===== config.mk =====
export PLATFORM = asap7
export DESIGN_NAME = instr_fetch_flat
export DESIGN_NICKNAME = d
export VERILOG_FILES = /design/src/rtl/instr_fetch_pkg.sv /design/src/rtl/instr_fetch_if.sv /design/src/rtl/instr_fetch_mem.sv /design/src/rtl/instr_fetch.sv /design/src/flat_wrapper.sv
export SDC_FILE = /design/constraint.sdc
export NUM_CORES = 1
export LEC_CHECK = 0
export ABC_AREA = 1
export BUFFER_PORTS_ARGS = -buffer_cell BUFx4_ASAP7_75t_R
export CAP_MARGIN = 30
export CORE_MARGIN = 1.5
export CORE_UTILIZATION = 45
export CORNER = TC
export CTS_BUF_LIST = BUFx8_ASAP7_75t_R
export DETAILED_ROUTE_END_ITERATION = 10
export MAX_ROUTING_LAYER = M5
export SYNTH_ARGS = -nofsm -noshare
export SYNTH_HDL_FRONTEND = slang
export SYNTH_HIERARCHICAL = 1
export SYNTH_MINIMUM_KEEP_SIZE = 0
export SYNTH_SLANG_ARGS = --single-unit
export TNS_END_PERCENT = 50

===== constraint.sdc =====
# times in ps, capacitances in fF
create_clock -name clk -period 480 [get_ports clk]
set_clock_uncertainty 20 [all_clocks]
set_input_delay 48 -clock clk [delete_from_list [all_inputs] [get_ports clk]]
set_output_delay 48 -clock clk [all_outputs]
set_load 3 [all_outputs]

===== src/rtl/instr_fetch_pkg.sv =====
// -----------------------------------------------------------------------------
// instr_fetch_pkg
// Shared definitions for the instruction-fetch stage:
//   - fetch_state_e : FSM encoding (IDLE / RUN / HALT)
//   - IMW_DEF       : default instruction-memory address width (matches PC width)
//   - IW_DEF        : default instruction width (matches register-file width)
//   - HALT_OP       : opcode that stops fetching when INSTR_FETCH_HALT_EN is set
// -----------------------------------------------------------------------------
package instr_fetch_pkg;

  localparam int unsigned IMW_DEF = 4;
  localparam int unsigned IW_DEF  = 32;

  // The HALT opcode is the all-ones word.
  localparam logic [IW_DEF-1:0] HALT_OP = {IW_DEF{1'b1}};

  typedef enum logic [1:0] {
    ST_IDLE = 2'b00,
    ST_RUN  = 2'b01,
    ST_HALT = 2'b10
  } fetch_state_e;

endpackage : instr_fetch_pkg


===== src/rtl/instr_fetch_if.sv =====
// -----------------------------------------------------------------------------
// instr_fetch_if
// Bus bundle between the PC, the fetch stage and decode.
//   PC side     : pc_valid, pc_in (to fetch), pc_ready (from fetch)
//   Redirect    : flush (to fetch)
//   Decode side : out_ready (to fetch), out_valid, instr_out, pc_out (from fetch)
// Modports:
//   master : the surrounding pipeline (PC + decode) that drives fetch
//   slave  : the fetch stage itself
// -----------------------------------------------------------------------------
interface instr_fetch_if
  import instr_fetch_pkg::*;
#(
  parameter int unsigned IMW = IMW_DEF,
  parameter int unsigned IW  = IW_DEF
) ();

  logic           pc_valid;
  logic [IMW-1:0] pc_in;
  logic           pc_ready;
  logic           flush;
  logic           out_ready;
  logic           out_valid;
  logic [IW-1:0]  instr_out;
  logic [IMW-1:0] pc_out;

  modport master (
    output pc_valid, pc_in, flush, out_ready,
    input  pc_ready, out_valid, instr_out, pc_out
  );

  modport slave (
    input  pc_valid, pc_in, flush, out_ready,
    output pc_ready, out_valid, instr_out, pc_out
  );

endinterface : instr_fetch_if


===== src/rtl/instr_fetch_mem.sv =====
// -----------------------------------------------------------------------------
// instr_mem
// Instruction memory: 2^AW words of DW bits, one write port, synchronous read.
// Contents are not reset, so a program survives a restart of the fetch stage.
// Ports:
//   clk   in  clock
//   we    in  write strobe
//   waddr in  write word address
//   wdata in  write data
//   raddr in  read word address (registered read)
//   rdata out word at raddr as sampled on the previous clock edge
// -----------------------------------------------------------------------------
module instr_mem
  import instr_fetch_pkg::*;
#(
  parameter int unsigned AW = IMW_DEF,
  parameter int unsigned DW = IW_DEF
) (
  input  logic          clk,
  input  logic          we,
  input  logic [AW-1:0] waddr,
  input  logic [DW-1:0] wdata,
  input  logic [AW-1:0] raddr,
  output logic [DW-1:0] rdata
);

  logic [DW-1:0] mem_r [0:(1<<AW)-1];

  // Program-load write port.
  always_ff @(posedge clk) begin
    if (we) begin
      mem_r[waddr] <= wdata;
    end
  end

  // Registered read port.
  always_ff @(posedge clk) begin
    rdata <= mem_r[raddr];
  end

endmodule : instr_mem


===== src/rtl/instr_fetch.sv =====
// -----------------------------------------------------------------------------
// instr_fetch
// Instruction-fetch stage. Accepts fetch addresses from the PC, reads the local
// instruction memory and hands (instr, pc) pairs to decode through a two-stage
// pipeline (S1 = memory read in flight, S2 = output register) with full
// backpressure and flush. Also owns the program-load path, active only in IDLE.
//
// Ports:
//   clk        in   rising-edge clock
//   start      in   synchronous active-high reset (memory is not cleared)
//   run        in   pulse: IDLE -> RUN
//   load_en    in   program-load write strobe, honoured only in IDLE
//   load_addr  in   program-load word address
//   load_data  in   program-load word
//   bus        slave modport of instr_fetch_if (PC handshake, flush, decode side)
//   halted     out  fetch stopped on the HALT opcode
//
// Configuration macro: INSTR_FETCH_HALT_EN
//   defined   : an all-ones word moving S1->S2 is delivered, then fetch halts
//               until start.
//   undefined : no halting; all-ones is ordinary data and halted stays 0.
// -----------------------------------------------------------------------------
module instr_fetch
  import instr_fetch_pkg::*;
#(
  parameter int unsigned IMW = IMW_DEF,
  parameter int unsigned IW  = IW_DEF
) (
  input  logic           clk,
  input  logic           start,
  input  logic           run,
  input  logic           load_en,
  input  logic [IMW-1:0] load_addr,
  input  logic [IW-1:0]  load_data,
  instr_fetch_if.slave   bus,
  output logic           halted
);

  fetch_state_e   state_r;
  fetch_state_e   state_next_s;

  logic           v1_r;
  logic [IMW-1:0] pc1_r;
  logic           v2_r;
  logic [IMW-1:0] pc2_r;
  logic [IW-1:0]  instr2_r;
  logic           halted_r;

  logic           adv1_s;
  logic           adv2_s;
  logic           pc_ready_s;
  logic           accept_s;
  logic           s1_to_s2_s;
  logic           halt_hit_s;
  logic           mem_we_s;
  logic [IMW-1:0] mem_raddr_s;
  logic [IW-1:0]  mem_rdata_s;

  // Pipeline advance terms, PC handshake and memory port control.
  always_comb begin
    adv2_s      = ~v2_r | bus.out_ready;
    adv1_s      = ~v1_r | adv2_s;
    pc_ready_s  = (state_r == ST_RUN) & adv1_s & ~bus.flush;
    accept_s    = bus.pc_valid & pc_ready_s;
    s1_to_s2_s  = v1_r & adv2_s;
    // Re-reading pc1 while S1 is stalled keeps the registered read data stable.
    mem_raddr_s = accept_s ? bus.pc_in : pc1_r;
    mem_we_s    = (state_r == ST_IDLE) & load_en & ~start;
  end

`ifdef INSTR_FETCH_HALT_EN
  // HALT opcode leaving S1 stops fetching; a same-cycle flush discards it instead.
  always_comb begin
    halt_hit_s = s1_to_s2_s & ~bus.flush & (mem_rdata_s == IW'(HALT_OP));
  end
`else
  assign halt_hit_s = 1'b0;
`endif

  // Next-state selection for the IDLE/RUN/HALT controller.
  always_comb begin
    state_next_s = state_r;
    case (state_r)
      ST_IDLE: begin
        if (run) begin
          state_next_s = ST_RUN;
        end else begin
          state_next_s = ST_IDLE;
        end
      end
      ST_RUN: begin
        if (halt_hit_s) begin
          state_next_s = ST_HALT;
        end else begin
          state_next_s = ST_RUN;
        end
      end
      ST_HALT: begin
        state_next_s = ST_HALT;
      end
      default: begin
        state_next_s = ST_IDLE;
      end
    endcase
  end

  // Controller state register and registered halted flag.
  always_ff @(posedge clk) begin
    if (start) begin
      state_r  <= ST_IDLE;
      halted_r <= 1'b0;
    end else begin
      state_r  <= state_next_s;
      halted_r <= (state_next_s == ST_HALT);
    end
  end

  // S1/S2 pipeline registers.
  always_ff @(posedge clk) begin
    if (start) begin
      v1_r     <= 1'b0;
      pc1_r    <= {IMW{1'b0}};
      v2_r     <= 1'b0;
      pc2_r    <= {IMW{1'b0}};
      instr2_r <= {IW{1'b0}};
    end else if (bus.flush) begin
      // Flush wins over out_ready: whatever sits in S2 is dropped.
      v1_r <= 1'b0;
      v2_r <= 1'b0;
    end else begin
      if (adv2_s) begin
        v2_r <= v1_r;
        if (v1_r) begin
          instr2_r <= mem_rdata_s;
          pc2_r    <= pc1_r;
        end
      end
      if (accept_s) begin
        pc1_r <= bus.pc_in;
      end
      // A halt clears S1 even if an address was handshaken in the same cycle.
      if (halt_hit_s) begin
        v1_r <= 1'b0;
      end else if (accept_s) begin
        v1_r <= 1'b1;
      end else if (s1_to_s2_s) begin
        v1_r <= 1'b0;
      end
    end
  end

  instr_mem #(
    .AW (IMW),
    .DW (IW)
  ) u_instr_mem (
    .clk   (clk),
    .we    (mem_we_s),
    .waddr (load_addr),
    .wdata (load_data),
    .raddr (mem_raddr_s),
    .rdata (mem_rdata_s)
  );

  assign bus.pc_ready  = pc_ready_s;
  assign bus.out_valid = v2_r;
  assign bus.instr_out = instr2_r;
  assign bus.pc_out    = pc2_r;
  assign halted        = halted_r;

endmodule : instr_fetch


===== src/flat_wrapper.sv =====
// flat-port wrapper written by rule: the top's interface ports become plain ports
module instr_fetch_flat import instr_fetch_pkg::*;
#(
  parameter int unsigned IMW = IMW_DEF,
  parameter int unsigned IW  = IW_DEF
)
  (clk, start, run, load_en, load_addr, load_data, halted, bus_pc_valid, bus_pc_in, bus_flush, bus_out_ready, bus_pc_ready, bus_out_valid, bus_instr_out, bus_pc_out);
  instr_fetch_if #(.IMW(IMW), .IW(IW)) bus_i ();
  input  logic clk;
  input  logic start;
  input  logic run;
  input  logic load_en;
  input  logic [IMW-1:0] load_addr;
  input  logic [IW-1:0] load_data;
  output logic halted;
  input wire logic [$bits(bus_i.pc_valid)-1:0] bus_pc_valid;
  input wire logic [$bits(bus_i.pc_in)-1:0] bus_pc_in;
  input wire logic [$bits(bus_i.flush)-1:0] bus_flush;
  input wire logic [$bits(bus_i.out_ready)-1:0] bus_out_ready;
  output wire logic [$bits(bus_i.pc_ready)-1:0] bus_pc_ready;
  output wire logic [$bits(bus_i.out_valid)-1:0] bus_out_valid;
  output wire logic [$bits(bus_i.instr_out)-1:0] bus_instr_out;
  output wire logic [$bits(bus_i.pc_out)-1:0] bus_pc_out;
  assign bus_i.pc_valid = bus_pc_valid;
  assign bus_i.pc_in = bus_pc_in;
  assign bus_i.flush = bus_flush;
  assign bus_i.out_ready = bus_out_ready;
  assign bus_pc_ready = bus_i.pc_ready;
  assign bus_out_valid = bus_i.out_valid;
  assign bus_instr_out = bus_i.instr_out;
  assign bus_pc_out = bus_i.pc_out;
  instr_fetch #(.IMW(IMW), .IW(IW)) u_core (.clk(clk), .start(start), .run(run), .load_en(load_en), .load_addr(load_addr), .load_data(load_data), .bus(bus_i), .halted(halted));
endmodule

==> results of run 1 <==
==> how the worst max path moves through the flow <==
| stage | startpoint | endpoint | slack (ps) | depth (start not counted) |
|---|---|---|---|---|
| after floorplan | u_core/state_r[0]$_SDFF_PP0_ | u_core/u_instr_mem/rdata[10]$_DFF_P_ | 117 | 13 |
| after global routing | u_core/v1_r$_SDFFE_PP0P_ | u_core/u_instr_mem/rdata[19]$_DFF_P_ | 0.7 | 12 |
| after CTS | u_core/bus.out_valid$_SDFFE_PP0P_ | u_core/u_instr_mem/rdata[19]$_DFF_P_ | 39 | 12 |
| after detailed placement | bus_out_ready | u_core/u_instr_mem/rdata[19]$_DFF_P_ | 41 | 13 |
| after global placement | bus_out_ready | u_core/u_instr_mem/rdata[18]$_DFF_P_ | 43 | 13 |
| final | u_core/bus.out_valid$_SDFFE_PP0P_ | u_core/u_instr_mem/rdata[19]$_DFF_P_ | 19 | 12 |
==> placed cells by master, fill, tap and decap left out, types with 5 or more instances in the layout <==
cell type / synthesis / layout
BUFx3: 70 / 26
AND2x2: 56 / 56
OAI21x1: 132 / 132
BUFx24: 0 / 5
BUFx6f: 20 / 39
NAND2x1: 777 / 777
INVx1: 128 / 149
INVx3: 3 / 5
BUFx4: 7 / 85
BUFx2: 130 / 116
OA21x2: 473 / 473
BUFx8: 0 / 91
NAND2x2: 14 / 14
AO21x1: 96 / 96
INVx2: 3 / 5
AOI21x1: 396 / 396
DFFHQNx1: 588 / 588
NOR2x1: 85 / 85
AND3x1: 28 / 28
==> power groups by stage <==
stage               registers [uW]  clock network, uW  logic (uW)
floorplan                     2040                  0         690
global placement              2050                  0         754
detailed placement            2050                  0         759
CTS                           2010               1180         780
global route                  2020               1230         821
finish                        2010               1160         781
==> layer usage <==
layer | wire, um | part of all wire | global-route usage
M2 | 4080 | 0.45 | 0.253
M4 | 650 | 0.072 | 0.0192
M7 | 0 | 0 | -
M5 | 175 | 0.019 | 0.0183
M3 | 4100 | 0.46 | 0.184
M6 | 0 | 0 | -
==> state kept, by name, indices dropped and copies added, names as in the netlist <==
name and flops:
u_core/u_instr_mem/mem_r 512, u_core/bus.instr_out 32, u_core/u_instr_mem/rdata 32, u_core/bus.pc_out 4
u_core/pc1_r 4, u_core/state_r 2, u_core/bus.out_valid 1, u_core/v1_r 1
==> through the flow <==
stage                     hold slack (ps)  setup WS (ps)
after floorplan                      36.4            117
final                                8.93           18.7
after global placement               38.0           42.8
after CTS                           0.159           38.9
after detailed placement             38.6           40.6
after global routing                 2.47          0.685
==> worst max-delay path: stages, from the launching register on <==
cell and delay, ps:
DFFHQNx1 68, NOR2x2 25, NAND2x1 16, NAND2x1 31, OAI21x1 21, NAND2x1 47
INVx11 32, BUFx24 46, AOI21x1 28, OAI21x1 19, NAND2x1 18, NAND2x1 13
NAND2x1 18
==> cells by family (layout without fill, tap and decap cells) <==
group                  count (synthesis)  after routing  synth area share
buffers and inverters                388            527            0.0711
AO/OA/AOI/OAI                       1103           1103             0.293
flip-flops                           588            588             0.421
AND/OR/NAND/NOR                      976            976             0.215
==> cell type report <==
cell class,count,area [sq um]
Clock inverter,26,1.21
Clock buffer,91,15.9
Tap cell,276,8.05
Fill cell,4433,454
Timing Repair Buffer,275,28.1
Multi-Input combinational cell,2079,207
Sequential cell,588,171
Inverter,135,6.24
==> flow_summary.yaml, run 1 <==
synth:
  synthArstFlopShare: 0
  yosysMostFrequentCell: "NAND2x1"
  syn_avg_cell_area_sq_um: 0.133
  ys_seq_area_frac: 0.421
  ys_warn_count: 34
  synth_top_area_share: 0.421
  yosys-top-cells-area: "DFFHQNx1, NAND2x1, OA21x2"
  synth_area_sq_um: 407
  synth_top_area_cell: "DFFHQNx1"
  synthesis.nets: 3102
  yosys.cell_types.count: 30
  synth_seq_cells: 588
  synthesis.instances: 3055
  synth_commonest_cells: "NAND2x1, DFFHQNx1, OA21x2, AOI21x1, OAI21x1"
  synth_flop_cell: "DFFHQNx1"
global_routing:
  grt_max_degree: 65
  grt_pass1_vias: 23713
  grt_pass1_wl_mm: 13.7
  grt_util_all_layers: 0.127
  overflow: 0
cts:
  clock-root-buffer: "BUFx8"
  cts_buffers: 74
  cts_sinks: 588
  cts_tree: "built"
  ctsResizeCount: 0
  insertion_delay_ps: 90
  htree_num_levels: 3
  cts_setup_buffers: 0
  cts_hold_buffers: 116
  clk_pin_slew_ps: 15
  cts_buffer_depth: 3
worst_setup_path:
  worstSetupPathType: "reg -> reg"
  end_kind: "flip-flop"
  reg2reg_to: "u_core/u_instr_mem/rdata[19]$_DFF_P_"
  arrival_ps: 515
  reg2reg_slack_ps: 19
  critPathMaxFanout: 53
  timing.rr.start: "u_core/bus.out_valid$_SDFFE_PP0P_"
  worstPathRequired_ps: 534
  r2r_cells: 12
  start_kind: "flip-flop"
power_and_ir_drop:
  switchingPower_uw: 1040
  power_leakage_uw: 0.408
  sequentialPowerShare: 0.508
  peakVddDrop_mv: 2.43
  pwr-share-comb: 0.197
  powerDensity_nw_per_um2: 9040
  p_clk_frac: 0.294
  p_int_uw: 2910
  p_sw_frac: 0.264
  power_uw: 3960
placement:
  gp_congestion: 0.602
  place_inst: 3237
  dp.final_hpwl_mm: 5.20
  port_buffers: 85
  dpl_cell_area_sq_um: 412
sta:
  tns_ps: 0
  drv_slew: 0
  worstMarginPinSlew_ps: 198
  fin_crit_sh: 0.961
  slew_headroom: 0.382
  min_period_ps: 461
  setup_violations: 0
  rsz0062_at_grt: "false"
  final-hold-violation-count: 0
  clock.fmax_mhz: 2170
detailed_routing:
  drtIter0Drc: 326
  wl_per_cell_um: 2.60
  vias: 26432
  finalWirelength_mm: 9.01
  drt_pass1_iterations: 4
  viasPerCell: 7.62
  route.antenna.remaining_nets: 0
  drc: 0
worst_hold_path:
  holdPathStages: 5
  hold_path.class: "in -> reg"
  hold_path_end: "u_core/u_instr_mem/mem_r[13][24]$_DFFE_PP_"
  hold_start: "load_data[24]"
layout:
  fin_util: 0.491
  area_growth_pct: 7.52
  diodes: 0
  drive_gt1_frac: 0.291
  finalNetCount: 3200
  finalInstanceArea_sq_um: 438
  fin_cells: 3470
floorplan:
  die_w_um: 33.1
  start_util: 0.456
  core-area_sq_um: 892
  dieArea_sq_um: 1090
  die_h_um: 33.1
  ioPinCount: 86
  row_count: 110
job:
  drv_cap: 0
outcome:
  status: "finished clean"
No activity file was read; power rests on OpenSTA's default activity.
==> run 2: changes to the inputs <==
--- a/config.mk
+++ b/config.mk
@@ -14,6 +14,7 @@
 export CTS_BUF_LIST = BUFx8_ASAP7_75t_R
 export DETAILED_ROUTE_END_ITERATION = 10
 export MAX_ROUTING_LAYER = M5
+export RECOVER_POWER = 25
 export SYNTH_ARGS = -nofsm -noshare
 export SYNTH_HDL_FRONTEND = slang
 export SYNTH_HIERARCHICAL = 1
==> run 2 against run 1 <==
  * The flow now finishes with violations (max-slew violations)
  * Die area is the same
  * Sequential power is essentially flat
  * Highest routed layer unchanged
  * Largest power group unchanged
  * Power about the same
  * Core utilization decreased by 0.083 points
  * Setup slack gained 0.75 ps
  * Clock power barely moved
  * Combinational power hardly changed
==> flow_summary.yaml, run 2 (same netlist as run 1, synthesis figures left out) <==
global_routing:
  grt_pass1_vias: 23713
  grt_pass1_wl_mm: 13.7
  grt_max_degree: 65
  overflow: 0
  grt_util_all_layers: 0.127
worst_hold_path:
  holdPathStages: 5
  hold_start: "load_data[24]"
  hold_path.class: "in -> reg"
  hold_path_end: "u_core/u_instr_mem/mem_r[13][24]$_DFFE_PP_"
detailed_routing:
  finalWirelength_mm: 9.02
  route.antenna.remaining_nets: 0
  viasPerCell: 7.62
  vias: 26434
  drtIter0Drc: 312
  wl_per_cell_um: 2.60
  drc: 0
  drt_pass1_iterations: 4
placement:
  dp.final_hpwl_mm: 5.20
  place_inst: 3237
  port_buffers: 85
  gp_congestion: 0.602
  dp_slack_ps: 40.6
floorplan:
  ioPinCount: 86
  die_w_um: 33.1
  dieArea_sq_um: 1090
  row_count: 110
  start_util: 0.456
  core-area_sq_um: 892
  die_h_um: 33.1
sta:
  slew_headroom: -0.0830
  drv_slew: 33
  setup_violations: 0
  worstMarginPinSlew_ps: 347
  timing.final.ws_setup_ps: 19.5
  rsz0062_at_grt: "false"
  min_period_ps: 461
  fin_crit_sh: 0.959
  whs_ps: 9.01
  clock.fmax_mhz: 2170
  tns_ps: 0
  final-hold-violation-count: 0
worst_setup_path:
  critPathMaxFanout: 53
  worstPathRequired_ps: 534
  crit_slowest_cell: "DFFHQNx1"
  worstSetupPathType: "reg -> reg"
  timing.rr.start: "u_core/state_r[1]$_SDFF_PP0_"
  start_kind: "flip-flop"
  cpMostUsedCell: "NAND2x1"
  path_cells: "INVx1 -> NOR3x1 -> NAND2x1 -> OAI21x1 -> NAND2x1 -> INVx11 -> BUFx24 -> AOI21x1 -> OAI21x1 -> NAND2x1 -> NAND2x1 -> NAND2x1"
  reg2reg_slack_ps: 19
  reg2reg_to: "u_core/u_instr_mem/rdata[19]$_DFF_P_"
  arrival_ps: 514
  critPathMaxStageDelay_ps: 64
  r2r_cells: 12
  end_kind: "flip-flop"
power_and_ir_drop:
  switchingPower_uw: 1040
  pwr-share-comb: 0.197
  p_clk_frac: 0.294
  peakVddDrop_mv: 2.43
  sequentialPowerShare: 0.509
  p_sw_frac: 0.264
  power_leakage_uw: 0.407
  powerDensity_nw_per_um2: 9050
  p_int_uw: 2910
layout:
  finalNetCount: 3200
  layout_common_cells: "NAND2x1, DFFHQNx1, OA21x2, AOI21x1, INVx1"
  fin_util: 0.490
  diodes: 0
  area_growth_pct: 7.33
  largest_register_ffs: 512
  drive_gt1_frac: 0.289
  fin_cells: 3470
  top_register: "u_core/u_instr_mem/mem_r"
  final_common_cell: "NAND2x1"
  fill_cells: 4439
job:
  drv_cap: 0
outcome:
  status: "complete, but fails checks"
  violations: "max-slew violations"
cts:
  cts_setup_buffers: 0
  htree_num_levels: 3
  clock-root-buffer: "BUFx8"
  cts_tree: "built"
  insertion_delay_ps: 90
  cts_buffer_depth: 3
  cts_buffers: 74
  clk_pin_slew_ps: 15
  cts_sinks: 588
run 2: cell count changes in the layout (fill, tap and decap cells not counted), moves of 2 or more:
cell / previous run / this run
BUFx2: 116 / 123
BUFx3: 26 / 21
NAND2x1: 777 / 780
NAND2x2: 14 / 11
BUFx6f: 39 / 37
INVx1: 149 / 151
run 2: worst max-delay path by stage:
stage,startpoint,end,depth (start not counted)
after floorplan,u_core/state_r[0]$_SDFF_PP0_,u_core/u_instr_mem/rdata[10]$_DFF_P_,13
after global placement,bus_out_ready,u_core/u_instr_mem/rdata[18]$_DFF_P_,13
after detailed placement,bus_out_ready,u_core/u_instr_mem/rdata[19]$_DFF_P_,13
after CTS,u_core/bus.out_valid$_SDFFE_PP0P_,u_core/u_instr_mem/rdata[19]$_DFF_P_,12
after global routing,u_core/state_r[1]$_SDFF_PP0_,u_core/u_instr_mem/rdata[19]$_DFF_P_,12
final,u_core/state_r[1]$_SDFF_PP0_,u_core/u_instr_mem/rdata[19]$_DFF_P_,12
run 2: worst max-delay path: cells and delay by family (launching register included):
kind	cells	cell delay [ps]
buffers and inverters	3	106
AO/OA/AOI/OAI	3	68
AND/OR/NAND/NOR	6	147
flip-flops	1	64
run 2: power groups by stage:
stage | combinational [uW] | sequential (uW) | clock [uW]
after floorplan | 690 | 2040 | 0
after global placement | 754 | 2050 | 0
after detailed placement | 759 | 2050 | 0
after CTS | 780 | 2010 | 1180
after global routing | 820 | 2020 | 1230
final | 780 | 2010 | 1160
run 2: per-stage QoR:
step           instance area, sq um  power, uW
2_1_floorplan                   407       2730
3_3_place_gp                    412       2810
3_5_place_dp                    412       2810
4_1_cts                         438       3970
5_1_grt                         437       4070
6_report                        437       3960
run 2: area by class of cell:
type | instances | area, sq um | share of cell area
Inverter | 135 | 6.20 | 0.0142
Timing Repair Buffer | 275 | 27.9 | 0.0638
Clock inverter | 26 | 1.21 | 0.00277
Clock buffer | 91 | 15.9 | 0.0364
Multi-Input combinational cell | 2079 | 206 | 0.472
Sequential cell | 588 | 171 | 0.393
Tap cell | 276 | 8.05 | 0.0184
run 2: what timing repair did:
item | in CTS | in global routing
resized for setup | 0 | 0
endpoints found under the setup margin | 0 | 0
endpoints found under the hold margin | 515 | 0
hold buffers | 116 | 0
run 2: metal layers:
layer / global-route usage / vias up / wire (um)
M4: 0.0192 / 147 / 658
M7: - / - / 0
M5: 0.0183 / 0 / 176
M3: 0.184 / 1186 / 4100
M1: - / 10160 / -
M2: 0.253 / 14941 / 4080
M6: - / 0 / 0
==> run 3: changes to the inputs <==
--- a/config.mk
+++ b/config.mk
@@ -6,7 +6,7 @@
 export NUM_CORES = 1
 export LEC_CHECK = 0
 export ABC_AREA = 1
-export BUFFER_PORTS_ARGS = -buffer_cell BUFx4_ASAP7_75t_R
+export BUFFER_PORTS_ARGS = -buffer_cell BUFx2_ASAP7_75t_R
 export CAP_MARGIN = 30
 export CORE_MARGIN = 1.5
 export CORE_UTILIZATION = 45
==> run 3 against run 2 <==
  * Setup slack better by 6.9 ps
  * Cell count grew 1.0%
  * Clock-buffer cell count is 4 higher
  * Fmax up 1.5%
  * Critical endpoint is now u_core/u_instr_mem/rdata[24]$_DFF_P_
  * Power increased by 1.2%
  * Die area is the same
  * Flip-flop and latch count unchanged
  * The flow still finishes with violations (max-slew violations)
  * Critical path type unchanged
==> flow_summary.yaml, run 3 (same netlist as run 1, synthesis figures left out) <==
outcome:
  status: "complete, but fails checks"
  violations: "max-slew violations"
global_routing:
  gr-usage-m3: 0.191
  grt_pass1_wl_mm: 14.0
  grt_pass1_vias: 23825
  grt_util_all_layers: 0.130
  overflow: 0
  gr-usage-m4: 0.0222
  grt_max_degree: 83
  m2_usage: 0.258
  busiest_layer: "M2"
cts:
  cts_buffer_depth: 3
  clk_pin_slew_ps: 15
  insertion_delay_ps: 93
  htree_num_levels: 3
  cts_buffers: 75
  cts_tree: "built"
  cts_setup_buffers: 0
  cts_sinks: 588
  clock-root-buffer: "BUFx8"
worst_setup_path:
  end_kind: "flip-flop"
  crit_cells: 11
  cp_num_buf_inv: 1
  critPathMaxStageDelay_ps: 65
  r2r_cells: 11
  path_cells: "NOR2x1 -> NAND2x1 -> NAND2x1 -> OAI21x1 -> NAND2x1 -> BUFx24 -> AOI21x1 -> OAI21x1 -> NAND2x1 -> NAND2x1 -> NAND2x1"
  start_kind: "flip-flop"
  critPathCapture: "u_core/u_instr_mem/rdata[24]$_DFF_P_"
  cpMostUsedCell: "NAND2x1"
  arrival_ps: 510
  worstPathRequired_ps: 537
  critPathMaxFanout: 82
  timing.rr.start: "u_core/bus.out_valid$_SDFFE_PP0P_"
  worstSetupPathType: "reg -> reg"
  reg2reg_slack_ps: 26
  reg2reg_to: "u_core/u_instr_mem/rdata[24]$_DFF_P_"
  crit_family: "simple AND/OR/NAND/NOR gates"
  startpoint: "u_core/bus.out_valid$_SDFFE_PP0P_"
  crit_slowest_cell: "DFFHQNx1"
power_and_ir_drop:
  power_uw: 4000
  powerDensity_nw_per_um2: 9170
  power_leakage_uw: 0.402
  peakVddDrop_mv: 2.52
placement:
  port_buffers: 85
  dpl_cell_area_sq_um: 409
  gp_congestion: 0.596
  place_inst: 3248
  dp.final_hpwl_mm: 5.38
floorplan:
  die_w_um: 33.1
  core-area_sq_um: 892
  dieArea_sq_um: 1090
  ioPinCount: 86
  row_count: 110
  die_h_um: 33.1
  start_util: 0.456
detailed_routing:
  drtIter0Drc: 337
  wl_per_cell_um: 2.64
  drc: 0
  viasPerCell: 7.66
  finalWirelength_mm: 9.25
  route.antenna.remaining_nets: 0
  vias: 26841
  drt_pass1_iterations: 4
worst_hold_path:
  hold_path.class: "in -> reg"
sta:
  worstMarginPinSlew_ps: 345
  final-hold-violation-count: 0
  setup_violations: 0
  fin_crit_sh: 0.945
  min_period_ps: 454
  rsz0062_at_grt: "false"
  slew_headroom: -0.0769
  clock.fmax_mhz: 2200
  drv_slew: 91
  tns_ps: 0
layout:
  diodes: 0
  drive_gt1_frac: 0.295
  area_growth_pct: 7.21
  fin_cells: 3505
  finalNetCount: 3225
  largest_register_ffs: 512
  top_register: "u_core/u_instr_mem/mem_r"
  layout_common_cells: "NAND2x1, DFFHQNx1, OA21x2, AOI21x1, BUFx2"
  finalInstanceArea_sq_um: 436
  final_common_cell: "NAND2x1"
  fill_cells: 4457
job:
  drv_cap: 0
[run 3: worst min-delay path by stage]
stage | start | to | depth (start not counted)
global placement | u_core/pc1_r[2]$_SDFFE_PP0N_ | u_core/bus.pc_out[2]$_SDFFE_PP0P_ | 1
detailed placement | u_core/pc1_r[2]$_SDFFE_PP0N_ | u_core/bus.pc_out[2]$_SDFFE_PP0P_ | 1
global route | load_data[11] | u_core/u_instr_mem/mem_r[12][11]$_DFFE_PP_ | 4
finish | load_data[11] | u_core/u_instr_mem/mem_r[3][11]$_DFFE_PP_ | 4
CTS | load_data[11] | u_core/u_instr_mem/mem_r[0][11]$_DFFE_PP_ | 4
floorplan | u_core/pc1_r[3]$_SDFFE_PP0N_ | u_core/bus.pc_out[3]$_SDFFE_PP0P_ | 1
[run 3: worst min-delay path, cell delays in order]
cell and delay, ps:
BUFx2 15, BUFx2 17, BUFx2 25, OA21x2 26
[run 3: through the flow]
| stage | utilization | hold slack, ps | setup WS [ps] |
|---|---|---|---|
| 4_1_cts | 0.490 | 1.25 | 57.6 |
| 2_1_floorplan | - | 36.4 | 117 |
| 5_1_grt | 0.489 | 2.02 | 14.1 |
| 3_3_place_gp | 0.459 | 38.2 | 55.6 |
| 3_5_place_dp | 0.459 | 37.8 | 37.7 |
| 6_report | 0.489 | 7.05 | 26.4 |
[run 3: where the power goes]
group / total, uW / internal (uW) / switching (uW)
clock: 1210 / 681 / 532
combinational: 776 / 421 / 356
sequential: 2010 / 1840 / 174
[run 3: final cells by class]
class,count,area [sq um],area share
Timing Repair Buffer,299,26.2,0.0601
Sequential cell,588,171,0.393
Inverter,135,6.20,0.0142
Multi-Input combinational cell,2079,206,0.472
Clock buffer,95,16.6,0.0381
Tap cell,276,8.05,0.0184
Clock inverter,33,1.71,0.00391
[run 3: repair_timing]
action,in CTS,in global routing
gates resized for setup,0,0
hold buffers,129,0
endpoints found under the hold margin,505,0
endpoints found under the setup margin,0,0
[run 3: layer usage]
metal  share of wire  wire (um)  up-vias
M1                 -          -    10219
M2              0.45       4140    15218
M3              0.46       4240     1264
M4             0.077        714      140
M5             0.017        156        0
M6                 0          0        0
M7                 0          0        -
